--- config.mk ---
export PLATFORM = asap7
export DESIGN_NAME = rdc_fault_monitor_flat
export DESIGN_NICKNAME = d
export VERILOG_FILES = /design/src/rtl/rdc_fault_monitor_if.sv /design/src/rtl/rdc_fault_monitor.sv /design/src/flat_wrapper.sv
export SDC_FILE = /design/constraint.sdc
export NUM_CORES = 1
export LEC_CHECK = 0
export ABC_AREA = 0
export BUFFER_PORTS_ARGS = -buffer_cell BUFx4_ASAP7_75t_R
export CAP_MARGIN = 20
export CORE_MARGIN = 1
export CORE_UTILIZATION = 35
export CORNER = BC
export DETAILED_ROUTE_END_ITERATION = 8
export GPL_ROUTABILITY_DRIVEN = 1
export PLACE_DENSITY_LB_ADDON = 0.2
export SLEW_MARGIN = 40
export SYNTH_ARGS = -nofsm -noshare
export SYNTH_HDL_FRONTEND = slang
export SYNTH_SLANG_ARGS = --single-unit
--- constraint.sdc ---
# times in ps, capacitances in fF
create_clock -name clk_i -period 1120 [get_ports clk_i]
set_input_delay 56 -clock clk_i [delete_from_list [all_inputs] [get_ports clk_i]]
set_output_delay 56 -clock clk_i [all_outputs]
set_load 2 [all_outputs]
--- src/rtl/rdc_fault_monitor_if.sv ---
// ADC sample stream into the RDC fault monitor.
// The master drives packed channel samples plus a per-cycle valid strobe.
interface rdc_fault_monitor_if #(
    parameter int N_CH = 2,
    parameter int W    = 14
);
    logic [N_CH*W-1:0] samples_i;
    logic              sample_valid_i;

    modport master (output samples_i, output sample_valid_i);
    modport slave  (input  samples_i, input  sample_valid_i);
endinterface

--- src/rtl/rdc_fault_monitor.sv ---
// Multi-channel ADC fault monitor: clipping, LOS, overrange, mismatch, timeout.
// Define RDC_FAULT_MON_PEAK_OUT_EN to hold each window's peaks on peak_abs_o.
module rdc_fault_monitor #(
    parameter int N_CH           = 2,
    parameter int ADC_RESOLUTION = 14,
    parameter int WINDOW_LEN     = 1024,
    parameter int DEBOUNCE       = 2,
    parameter int TIMEOUT        = 4096
) (
    input  logic                                clk_i,
    input  logic                                reset_i,
    rdc_fault_monitor_if.slave                  adc,
    input  logic [ADC_RESOLUTION-2:0]           los_thresh_i,
    input  logic [ADC_RESOLUTION-2:0]           overrange_thresh_i,
    input  logic [ADC_RESOLUTION-2:0]           mismatch_thresh_i,
    input  logic [7:0]                          error_mask_i,
    input  logic [7:0]                          error_clear_i,
    output logic [7:0]                          error_o,
    output logic                                window_done_o,
    output logic [N_CH*(ADC_RESOLUTION-1)-1:0]  peak_abs_o
);
    localparam int W  = ADC_RESOLUTION;
    localparam int M  = W - 1;
    localparam int CW = $clog2(WINDOW_LEN);
    localparam int DW = $clog2(DEBOUNCE + 1);
    localparam int TW = $clog2(TIMEOUT + 1);
    localparam logic [M-1:0]  MAG_MAX  = {M{1'b1}};
    localparam logic [W-1:0]  POS_FS   = {1'b0, {M{1'b1}}};
    localparam logic [W-1:0]  NEG_FS   = {1'b1, {M{1'b0}}};
    localparam logic [DW-1:0] DEB_MAX  = DW'(DEBOUNCE);
    localparam logic [TW-1:0] TMO_MAX  = TW'(TIMEOUT);
    localparam logic [CW-1:0] CNT_LAST = CW'(WINDOW_LEN - 1);

    typedef enum logic [1:0] {IDLE, ACCUM, EVAL} state_e;

    state_e                 state_q;
    logic [CW-1:0]          cnt_q;
    logic [N_CH-1:0][M-1:0] peak_q;
    logic [DW-1:0]          los_cnt_q, ovr_cnt_q, mis_cnt_q;
    logic [DW-1:0]          los_cnt_d, ovr_cnt_d, mis_cnt_d;
    logic [TW-1:0]          tmo_q, tmo_d;
    logic [7:0]             sticky_q, sticky_d, set_ev;
    logic                   window_done_q;

    logic [N_CH-1:0][W-1:0] smp, neg;
    logic [N_CH-1:0][M-1:0] mag, peak_acc;
    logic [M-1:0]           pk_max, pk_min;
    logic                   clip, los_f, ovr_f, mis_f, eval, valid;

    assign smp   = adc.samples_i;
    assign valid = adc.sample_valid_i;

    always_comb begin
        clip     = 1'b0;
        los_f    = 1'b0;
        ovr_f    = 1'b0;
        pk_max   = '0;
        pk_min   = MAG_MAX;
        neg      = '0;
        mag      = '0;
        peak_acc = '0;
        for (int c = 0; c < N_CH; c++) begin
            neg[c] = ~smp[c] + 1'b1;
            // most-negative code has no positive twin, so saturate it
            if (!smp[c][W-1])           mag[c] = smp[c][M-1:0];
            else if (smp[c] == NEG_FS)  mag[c] = MAG_MAX;
            else                        mag[c] = neg[c][M-1:0];
            peak_acc[c] = (mag[c] > peak_q[c]) ? mag[c] : peak_q[c];
            clip  = clip | (smp[c] == POS_FS) | (smp[c] == NEG_FS);
            los_f = los_f | (peak_q[c] < los_thresh_i);
            ovr_f = ovr_f | (peak_q[c] > overrange_thresh_i);
            if (peak_q[c] > pk_max) pk_max = peak_q[c];
            if (peak_q[c] < pk_min) pk_min = peak_q[c];
        end
        mis_f = (pk_max - pk_min) > mismatch_thresh_i;
    end

    function automatic logic [DW-1:0] deb_next(input logic f,
                                               input logic [DW-1:0] c);
        if (!f) return '0;
        return (c == DEB_MAX) ? c : c + 1'b1;
    endfunction

    always_comb begin
        eval      = (state_q == EVAL);
        los_cnt_d = deb_next(los_f, los_cnt_q);
        ovr_cnt_d = deb_next(ovr_f, ovr_cnt_q);
        mis_cnt_d = deb_next(mis_f, mis_cnt_q);
        if (valid)                tmo_d = '0;
        else if (tmo_q == TMO_MAX) tmo_d = tmo_q;
        else                      tmo_d = tmo_q + 1'b1;
        set_ev    = '0;
        set_ev[0] = valid & clip;
        set_ev[1] = eval & los_f & (los_cnt_d == DEB_MAX);
        set_ev[2] = eval & ovr_f & (ovr_cnt_d == DEB_MAX);
        set_ev[3] = eval & mis_f & (mis_cnt_d == DEB_MAX);
        set_ev[4] = (tmo_d == TMO_MAX);
        sticky_d  = (sticky_q & ~error_clear_i) | set_ev;
    end

`ifdef RDC_FAULT_MON_PEAK_OUT_EN
    logic [N_CH-1:0][M-1:0] peak_out_q;
    assign peak_abs_o = peak_out_q;
`else
    assign peak_abs_o = '0;
`endif

    always_ff @(posedge clk_i) begin
        if (reset_i) begin
            state_q       <= IDLE;
            cnt_q         <= '0;
            peak_q        <= '0;
            los_cnt_q     <= '0;
            ovr_cnt_q     <= '0;
            mis_cnt_q     <= '0;
            tmo_q         <= '0;
            sticky_q      <= '0;
            window_done_q <= 1'b0;
`ifdef RDC_FAULT_MON_PEAK_OUT_EN
            peak_out_q    <= '0;
`endif
        end else begin
            tmo_q         <= tmo_d;
            sticky_q      <= sticky_d;
            window_done_q <= 1'b0;
            unique case (state_q)
                IDLE: begin
                    if (valid) begin
                        peak_q  <= mag;
                        cnt_q   <= CW'(1);
                        state_q <= ACCUM;
                    end
                end
                ACCUM: begin
                    if (valid) begin
                        peak_q <= peak_acc;
                        cnt_q  <= cnt_q + 1'b1;
                        if (cnt_q == CNT_LAST) begin
                            state_q       <= EVAL;
                            window_done_q <= 1'b1;
                        end
                    end
                end
                EVAL: begin
                    los_cnt_q <= los_cnt_d;
                    ovr_cnt_q <= ovr_cnt_d;
                    mis_cnt_q <= mis_cnt_d;
`ifdef RDC_FAULT_MON_PEAK_OUT_EN
                    peak_out_q <= peak_q;
`endif
                    // a sample arriving now opens the next window
                    peak_q  <= valid ? mag : '0;
                    cnt_q   <= valid ? CW'(1) : '0;
                    state_q <= ACCUM;
                end
                default: state_q <= IDLE;
            endcase
        end
    end

    assign error_o       = sticky_q & error_mask_i;
    assign window_done_o = window_done_q;
endmodule

--- src/flat_wrapper.sv ---
// flat-port wrapper written by rule: the top's interface ports become plain ports
module rdc_fault_monitor_flat 
#(
    parameter int N_CH           = 2,
    parameter int ADC_RESOLUTION = 14,
    parameter int WINDOW_LEN     = 1024,
    parameter int DEBOUNCE       = 2,
    parameter int TIMEOUT        = 4096
)
  (clk_i, reset_i, los_thresh_i, overrange_thresh_i, mismatch_thresh_i, error_mask_i, error_clear_i, error_o, window_done_o, peak_abs_o, adc_samples_i, adc_sample_valid_i);
  rdc_fault_monitor_if #(.N_CH(N_CH), .W((14))) adc_i ();
  input  logic clk_i;
  input  logic reset_i;
  input  logic [ADC_RESOLUTION-2:0] los_thresh_i;
  input  logic [ADC_RESOLUTION-2:0] overrange_thresh_i;
  input  logic [ADC_RESOLUTION-2:0] mismatch_thresh_i;
  input  logic [7:0] error_mask_i;
  input  logic [7:0] error_clear_i;
  output logic [7:0] error_o;
  output logic window_done_o;
  output logic [N_CH*(ADC_RESOLUTION-1)-1:0] peak_abs_o;
  input wire logic [$bits(adc_i.samples_i)-1:0] adc_samples_i;
  input wire logic [$bits(adc_i.sample_valid_i)-1:0] adc_sample_valid_i;
  assign adc_i.samples_i = adc_samples_i;
  assign adc_i.sample_valid_i = adc_sample_valid_i;
  rdc_fault_monitor #(.N_CH(N_CH), .ADC_RESOLUTION(ADC_RESOLUTION), .WINDOW_LEN(WINDOW_LEN), .DEBOUNCE(DEBOUNCE), .TIMEOUT(TIMEOUT)) u_core (.clk_i(clk_i), .reset_i(reset_i), .adc(adc_i), .los_thresh_i(los_thresh_i), .overrange_thresh_i(overrange_thresh_i), .mismatch_thresh_i(mismatch_thresh_i), .error_mask_i(error_mask_i), .error_clear_i(error_clear_i), .error_o(error_o), .window_done_o(window_done_o), .peak_abs_o(peak_abs_o));
endmodule
# == Yosys cells after proc, flatten, opt, wreduce, memory -nomap -nowiden ==
# Cells that the tools add are included.
# word_totals
out_inout_bits,35
wordCells,107
inputBits,86
register_bits,66
# op_classes
n_eq_ne,20
order_cmp,11
reduce_logical,7
muxes,31
bitwise,20
n_addsub,8
# op_table
operator,n
2-to-1 mux 13 bit,12
> comparator 13 bit,6
2-to-1 mux 26 bit,3
case mux 26 bit (3 select lines),1
"adder 13 x 1 -> 13 bit, second input constant",3
< comparator 13 bit,3
case mux 10 bit (3 select lines),1
"== test 14 x 13 -> 1 bit, second input constant",2
"== test 14 bit, second input constant",2
"== test 13 bit, second input constant",2
inverter 13 bit,2
2-to-1 mux 10 bit,2
2-to-1 mux 2 bit,9
AND 8 bit,2
"== test 2 bit, second input constant",7
"> comparator 13 x 1 -> 1 bit, second input constant",1
"< comparator 13 bit, second input constant",1
subtractor 13 bit,1
"adder 10 x 1 -> 10 bit, second input constant",1
"== test 10 bit, second input constant",1
inverter 8 bit,1
OR 8 x 5 -> 8 bit,1
AND reduction 4 bit,2
AND 1 bit,7
12 further kinds,24

# == Depth between registers and ports, before layout ==
# Gate-level depths: netlist (run 1).
# logic_depth
word_depth,10
ltp_mapped,17

# == Least setup slack after synthesis (run 1) ==
# No wires, ideal clock.
# synth_timing
path_kind,in2reg
from,input port adc_samples_i[0]
to,register u_core.peak_q[6] in the netlist's numbering
n_path_buf,4
required_ps,1104.8
setup_slack_ps,682.9
setup_ps,15.2
arrival_ps,421.9
cell_stages,16
cell_sequence,BUFx2 -> OR5x1 -> OR5x1 -> OR5x1 -> BUFx2 -> BUFx2 -> OAI21x1 -> XNOR2x2 -> OR3x1 -> AO21x1 -> AOI21x1 -> OR3x1 -> AND3x1 -> BUFx2 -> AND3x1 -> AO21x1
# synth_between
elab_chain_len,7
word_cells_on_any_way,13
classes_between,add/sub (1); order compare (1); eq/ne (2); mux (7); bitwise (1); reduce/logical (1)
# synth_lines
element,line,source
from (decl),flat_wrapper.sv:22,input wire logic [$bits(adc_i.samples_i)-1:0] adc_samples_i;
inverter 13 bit,rdc_fault_monitor.sv:63,neg[c] = ~smp[c] + 1'b1;
adder 13 x 1 -> 13 bit,rdc_fault_monitor.sv:63,
2-to-1 mux 13 bit,rdc_fault_monitor.sv:66,else if (smp[c] == NEG_FS) mag[c] = MAG_MAX;
2-to-1 mux 13 bit (*),rdc_fault_monitor.sv:65,if (!smp[c][W-1]) mag[c] = smp[c][M-1:0];
> comparator 13 bit / 2-to-1 mux 13 bit (equally long branches),rdc_fault_monitor.sv:68,peak_acc[c] = (mag[c] > peak_q[c]) ? mag[c] : peak_q[c];
inequality test 2 x 1 -> 1 bit (no line) / 2-to-1 mux 26 bit (equally long branches),--,
AND reduction 4 bit (no line) / case mux 26 bit (3 select lines) (equally long branches),--,
to (signal assigned),rdc_fault_monitor.sv:129,peak_q <= mag;
to (signal assigned),rdc_fault_monitor.sv:136,peak_q <= peak_acc;
to (signal assigned),rdc_fault_monitor.sv:152,peak_q <= valid ? mag : '0;
to (decl),rdc_fault_monitor.sv:38,logic [N_CH-1:0][M-1:0] peak_q;
# Every way passes the cells marked *; elsewhere a longest branch is shown, timed or not. The select of a mux whose other input is x is not followed.
# A chain may end at the register's enable or synchronous reset.

# == Worst setup path after layout (run 1) ==
# layout_timing
from,register u_core.peak_q[9] in the netlist's numbering
to,register u_core.mis_cnt_q[1]
# layout_between
elab_chain_len,7
word_cells_on_any_way,11
classes_between,add/sub (1); order compare (5); mux (5)
# layout_lines
element,line,source
> comparator 13 x 1 -> 1 bit / < comparator 13 bit (equally long branches),"rdc_fault_monitor.sv:72, rdc_fault_monitor.sv:73",
"2-to-1 mux 13 bit, on equally long branches","rdc_fault_monitor.sv:72, rdc_fault_monitor.sv:73",
> comparator 13 bit / < comparator 13 bit (equally long branches),"rdc_fault_monitor.sv:72, rdc_fault_monitor.sv:73",
"2-to-1 mux 13 bit, on equally long branches","rdc_fault_monitor.sv:72, rdc_fault_monitor.sv:73",
subtractor 13 bit (*),rdc_fault_monitor.sv:75,mis_f = (pk_max - pk_min) > mismatch_thresh_i;
> comparator 13 bit (*),rdc_fault_monitor.sv:75,
2-to-1 mux 2 bit (*),rdc_fault_monitor.sv:81,return (c == DEB_MAX) ? c : c + 1'b1;
to (signal assigned),rdc_fault_monitor.sv:147,mis_cnt_q <= mis_cnt_d;
to (decl),rdc_fault_monitor.sv:39,"logic [DW-1:0] los_cnt_q, ovr_cnt_q, mis_cnt_q;"
# Every way passes the cells marked *; elsewhere a longest branch is shown, timed or not.

==> results of run 1 <==
-- worst max-delay path: stages, from the launching register on --
cell and delay (ps):
DFFHQNx1 81, XNOR2x2 42, AND4x2 38, AND3x4 24, OA21x2 29, OR3x1 37, AOI221x1 35, NAND2x2 24
AOI211x1 25, OA31x2 23, OR4x1 28, OR4x1 36, OR4x1 32, AND4x1 16, AO32x1 22
-- path summary, 6_finish.rpt --
kind,startpoint,slack (ps),end
worst max-delay path,u_core.peak_q[9],616,u_core.mis_cnt_q[1]
worst min-delay path,error_clear_i[6],24,u_core.sticky_q[6]
worst max register to register,u_core.peak_q[9],616,u_core.mis_cnt_q[1]
worst min register to register,u_core.sticky_q[5],42,u_core.sticky_q[5]
-- cell usage in the layout, fill, tap and decap left out, types with 7 or more instances in the layout --
cell,Yosys,layout
AND5x1,8,8
AND2x2,60,60
OA22x2,10,10
OR4x1,18,18
INVx1,75,75
AO21x1,57,57
DFFHQNx1,66,66
AND3x1,76,76
OR2x2,31,31
OR3x1,36,36
XNOR2x2,46,46
XOR2x2,18,18
NAND2x1,47,47
AOI21x1,34,34
AO32x1,7,7
AO221x1,8,8
AO22x1,8,8
BUFx4,0,103
OA31x2,10,10
NOR2x1,57,57
OA211x2,24,24
OR5x1,12,12
OAI21x1,34,34
OA21x2,42,42
TIELOx1,1,26
MAJx2,37,37
AND4x1,24,24
-- state kept, by name, summed over array words and instances (netlist names) --
register	flops
u_core.cnt_q	10
u_core.los_cnt_q	2
u_core.mis_cnt_q	2
u_core.ovr_cnt_q	2
u_core.peak_q	26
u_core.state_q	2
u_core.sticky_q	8
u_core.tmo_q	13
u_core.window_done_o	1
-- kinds of logic (layout without fill, tap and decap cells) --
| family | count (synthesis) | in the layout | synth area share [%] |
|---|---|---|---|
| buffers and inverters | 160 | 186 | 8.94 |
| adders and majority gates | 37 | 37 | 4.38 |
| other | 1 | 26 | 0.0394 |
| xor gates and xnor gates | 66 | 66 | 9.57 |
| and+or+nand+nor | 380 | 380 | 31.7 |
| AOI/OAI and AO/OA | 258 | 258 | 28.0 |
| DFF | 66 | 66 | 17.4 |
-- layer usage --
layer / part of all wire (%) / vias to the layer above / track usage, %
M2: 43 / 4722 / 18.5
M5: 4.3 / 0 / 2.52
M6: 0 / 0 / 0
M3: 47 / 360 / 15.7
M7: 0 / - / 0
M4: 5.7 / 93 / 1.79
M1: - / 3488 / -
-- cell type report --
| cell class | instances | area (um^2) | share of cell area, % |
|---|---|---|---|
| tie cells | 26 | 1.14 | 0.940 |
| clock buffers | 14 | 2.01 | 1.66 |
| inverters | 76 | 3.34 | 2.76 |
| multi-input cells | 741 | 81.7 | 67.5 |
| flip-flops and latches | 66 | 19.2 | 15.9 |
| repair buffers | 94 | 9.59 | 7.93 |
| well taps | 130 | 3.79 | 3.13 |
| clock inverters | 2 | 0.146 | 0.121 |
-- metrics by stage --
step | total power (uW) | utilization (%)
final | 391 | 38.8
after detailed placement | 313 | 38.1
after global routing | 404 | 38.8
after global placement | 312 | 38.1
after CTS | 393 | 38.8
after floorplan | 289 | -
-- cells in the mapped netlist (all sizes together) (5+ instances only) --
cell type / n / area share [%]
AND2: 60 / 4.7
AND3: 77 / 6.2
AND4: 26 / 2.4
AND5: 8 / 0.84
AO21: 57 / 4.5
AO22: 8 / 0.95
AO221: 8 / 1.1
AO32: 7 / 0.74
AOI21: 34 / 3.6
AOI22: 5 / 0.66
BUF: 84 / 5.9
DFFHQN: 66 / 17
INV: 76 / 3.0
MAJ: 37 / 4.4
NAND2: 48 / 3.8
NOR2: 57 / 4.5
OA21: 42 / 3.9
OA211: 24 / 2.5
OA22: 10 / 1.3
OA31: 10 / 2.0
OAI21: 34 / 3.6
OR2: 31 / 2.4
OR3: 36 / 2.8
OR4: 18 / 1.7
OR5: 12 / 1.3
XNOR2: 48 / 7.0
XOR2: 18 / 2.6
-- power breakdown --
group          internal [uW]  leakage, uW  total (uW)  switching [uW]
Sequential              93.0       0.0108         105            12.4
Combinational            107       0.0678         204            96.8
Clock                   47.1      0.00183        81.8            34.7
==> impl_metrics.toml, run 1 <==
[floorplan]
die_h_um = 19.8
io_pins = 121
design.die.area_um2 = 392
start_util_pct = 35.6
num_rows = 65
fp.dieW_um = 19.8
core_um2 = 312

[run]
maxCapViolations = 0

[outcome]
status = "finished clean"

[logic_synthesis]
yosysUniqueCellTypes = 45
synthArstFlopShare_pct = 0
syn_inst = 968
synth_flop_cell = "DFFHQNx1"
synth_area_um2 = 111
ys_seq_area_share_pct = 17.4
ys_ff_latch = 66
avgSynthCellArea_um2 = 0.115
yosys_warnings = 1

[clocking]
cts_repair_resize_count = 0
clkTransAtPathRegs_ps = 17
root_buffer = "BUFx4"
cts_buffers = 9
post_cts.repair.setup_buffers = 0
h-tree-depth = 3
clock_latency_ps = 49
cts_max_path_buffers = 2
cts.sinks = 66
cts_hold_buf = 0
cts_tree = "built"

[final_layout]
drive_above_1_share_pct = 39.4
fin_area_um2 = 121
layout.nets = 1100
diodes = 0
area_growth_pct = 9.07
layout.cells.non_filler = 1149
nFillCells = 1602

[sta]
fmax_mhz = 1990
worst_pin_slew_ps = 125
maxSlewViolCount = 0
finalSetupTns_ps = 0
fin_ws_ps = 616
rsz0062_at_grt = "no"
fin_crit_ps = 504
slew_headroom_pct = 61.0
clock_skew_ps = 4.24
setup_viol = 0
fin_crit_sh_pct = 45.0
timing_hold_violations_final = 0
hold_ws_ps = 24.2

[grt]
grt_pass1_wl_mm = 3.98
grt-ovfl-total = 0
grt_max_degree = 43
grt_util_all_layers_pct = 7.93
grt_pass1_vias = 7942

[detailed_routing]
drt_iter0_drc = 205
drc = 0
wl_m2_mm = 1.10
routed-wl-m3_mm = 1.21
viasPerCell = 7.54
drtPass1Iterations = 4
wl_m4_um = 146
via_count = 8663
wire_per_inst_um = 2.23
wirelength_mm = 2.56
ant_nets = 0

[place]
portBuffers = 94
place_ws_ps = 587
place_congestion = 0.565
placed_cells = 1133
dp_hpwl_mm = 2.06
placed_area_um2 = 119

[setup_path]
worstSetupStartpointType = "flip-flop"
worstPathArrival_ps = 550
critPathRequiredTime_ps = 1166
r2r_cells = 14
crit_fanout = 16
criticalPathCategory = "reg -> reg"
end_kind = "flip-flop"

[power_and_ir_drop]
vdd_drop_max_mv = 0.787
p_leak_uw = 0.0804
p_per_area_mw_per_mm2 = 3230

[worst_hold_path]
min_path_cells = 3
hp-class = "in -> reg"
No activity file was read; power rests on OpenSTA's default activity.
==> run 2: changes to the inputs <==
==> constraint.sdc (replaced) <==
# times in ps, capacitances in fF
create_clock -name clk_i -period 420 [get_ports clk_i]
set_input_delay 21 -clock clk_i [delete_from_list [all_inputs] [get_ports clk_i]]
set_output_delay 21 -clock clk_i [all_outputs]
set_load 2 [all_outputs]
==> impl_metrics.toml, run 2 (synthesized netlist as in run 1, its figures left out) <==
[detailed_routing]
drtPass1Iterations = 4
via_count = 9123
ant_nets = 0
routed-wl-m3_mm = 1.31
wire_per_inst_um = 2.24
viasPerCell = 7.46
wirelength_mm = 2.74
wl_m2_mm = 1.13
wl_m4_um = 195
drc = 0
drt_iter0_drc = 164

[power_and_ir_drop]
p_per_area_mw_per_mm2 = 8370
p_leak_uw = 0.0871
vdd_drop_max_mv = 2.11
p_total_uw = 1060

[sta]
clock_skew_ps = 4.42
setup_viol = 0
fin_crit_sh_pct = 97.3
fin_crit_ps = 409
fmax_mhz = 2450
timing_hold_violations_final = 0
rsz0062_at_grt = "no"
hold_ws_ps = 3.32
maxSlewViolCount = 0
worst_pin_slew_ps = 145
slew_headroom_pct = 54.6
finalSetupTns_ps = 0

[setup_path]
worstSetupStartpointType = "flip-flop"
worstPathArrival_ps = 454
criticalPathCategory = "reg -> reg"
crit_fanout = 8
critPathRequiredTime_ps = 466
end_kind = "flip-flop"

[final_layout]
regMostFlops = "u_core.peak_q"
nFillCells = 1635
fin_area_um2 = 127
most-common-layout-cells = "BUFx4, AND3x1, INVx1"
largest_reg_flops = 26
final_common_cell = "BUFx4"
area_growth_pct = 14.6
drive_above_1_share_pct = 43.7
final_util_pct = 40.7
reg_top3 = "u_core.peak_q (26), u_core.tmo_q (13), u_core.cnt_q (10)"
diodes = 0
layout.nets = 1174

[place]
portBuffers = 94
dp_hpwl_mm = 2.26
placed_area_um2 = 124
place_congestion = 0.603

[floorplan]
fp.dieW_um = 19.8
io_pins = 121
die_h_um = 19.8
start_util_pct = 35.6
core_um2 = 312
design.die.area_um2 = 392
num_rows = 65

[outcome]
status = "finished clean"

[grt]
grt_max_degree = 43
grt_pass1_vias = 8297
grt-ovfl-total = 0
grt_util_all_layers_pct = 8.47
grt_pass1_wl_mm = 4.24

[clocking]
cts.sinks = 66
clkTransAtPathRegs_ps = 21
clock_latency_ps = 49
root_buffer = "BUFx4"
cts_max_path_buffers = 2
cts_buffers = 9
cts_tree = "built"
h-tree-depth = 3

[run]
maxCapViolations = 0

[worst_hold_path]
hp-class = "in -> reg"
## run 2: cell types whose count changed in the layout (fill, tap and decap cells not counted)
cell and change:
BUFx24 -1, BUFx3 +63, DFFHQNx2 +3, INVx3 -1, BUFx2 +10, INVx5 +3, DFFHQNx1 -3
## run 2: power breakdown
group / internal (uW) / leakage [uW] / switching [uW]
sequential: 248 / 0.0109 / 10.6
combinational: 315 / 0.0747 / 293
clock: 95.8 / 0.00152 / 102
total: 658 / 0.0871 / 405
## run 2: timing repair
item                                    in CTS  in global routing
setup buffers                                0                  0
endpoints found under the setup margin       0                  2
endpoints found under the hold margin        8                  0
hold buffers                                11                  0
gates resized for setup                      0                  1
## run 2: worst paths after layout
kind / startpoint / to / slack, ps / cells after the start
worst max-delay path: u_core.peak_q[16] / u_core.mis_cnt_q[1] / 11 / 15
worst min-delay path: error_clear_i[0] / u_core.sticky_q[0] / 3 / 4
worst max register to register: u_core.peak_q[16] / u_core.mis_cnt_q[1] / 11 / 15
worst min register to register: u_core.sticky_q[5] / u_core.sticky_q[5] / 42 / 2
## run 2: worst max-delay path, cell delays in order (launching register included)
cell	delay (ps)
DFFHQNx1	46
XNOR2x2	31
AND2x2	19
OA31x2	22
OA21x2	27
OR3x1	33
BUFx3	22
AO21x1	19
NAND2x1	16
AND3x1	24
XNOR2x2	29
AO22x1	20
OR3x1	24
OR4x1	31
AND4x1	16
AO32x1	22
## run 2: cell type report
type / instances / area, um^2 / area share, %
clock buffer: 12 / 1.50 / 1.18
clock inverter: 4 / 0.379 / 0.298
inverter: 76 / 3.34 / 2.63
multi-input combinational: 741 / 81.7 / 64.3
sequential: 66 / 19.3 / 15.2
tap: 130 / 3.79 / 2.98
tie: 26 / 1.14 / 0.895
timing repair buffer: 168 / 15.9 / 12.5
## run 2: per-layer routing
layer / vias to the layer above / part of all wire, % / track usage (%)
M4: 95 / 7.1 / 2.10
M7: - / 0 / 0
M5: 0 / 3.8 / 2.18
M6: 0 / 0 / 0
M2: 4971 / 41 / 19.8
M3: 420 / 48 / 16.9
M1: 3637 / - / -
## run 2: per-stage QoR
stage | std cells | setup slack [ps]
after floorplan | 993 | -3.12
after global placement | 1196 | 11.5
after detailed placement | 1196 | 6.70
after CTS | 1223 | 10.1
after global routing | 1223 | 1.28
final | 1223 | 11.2
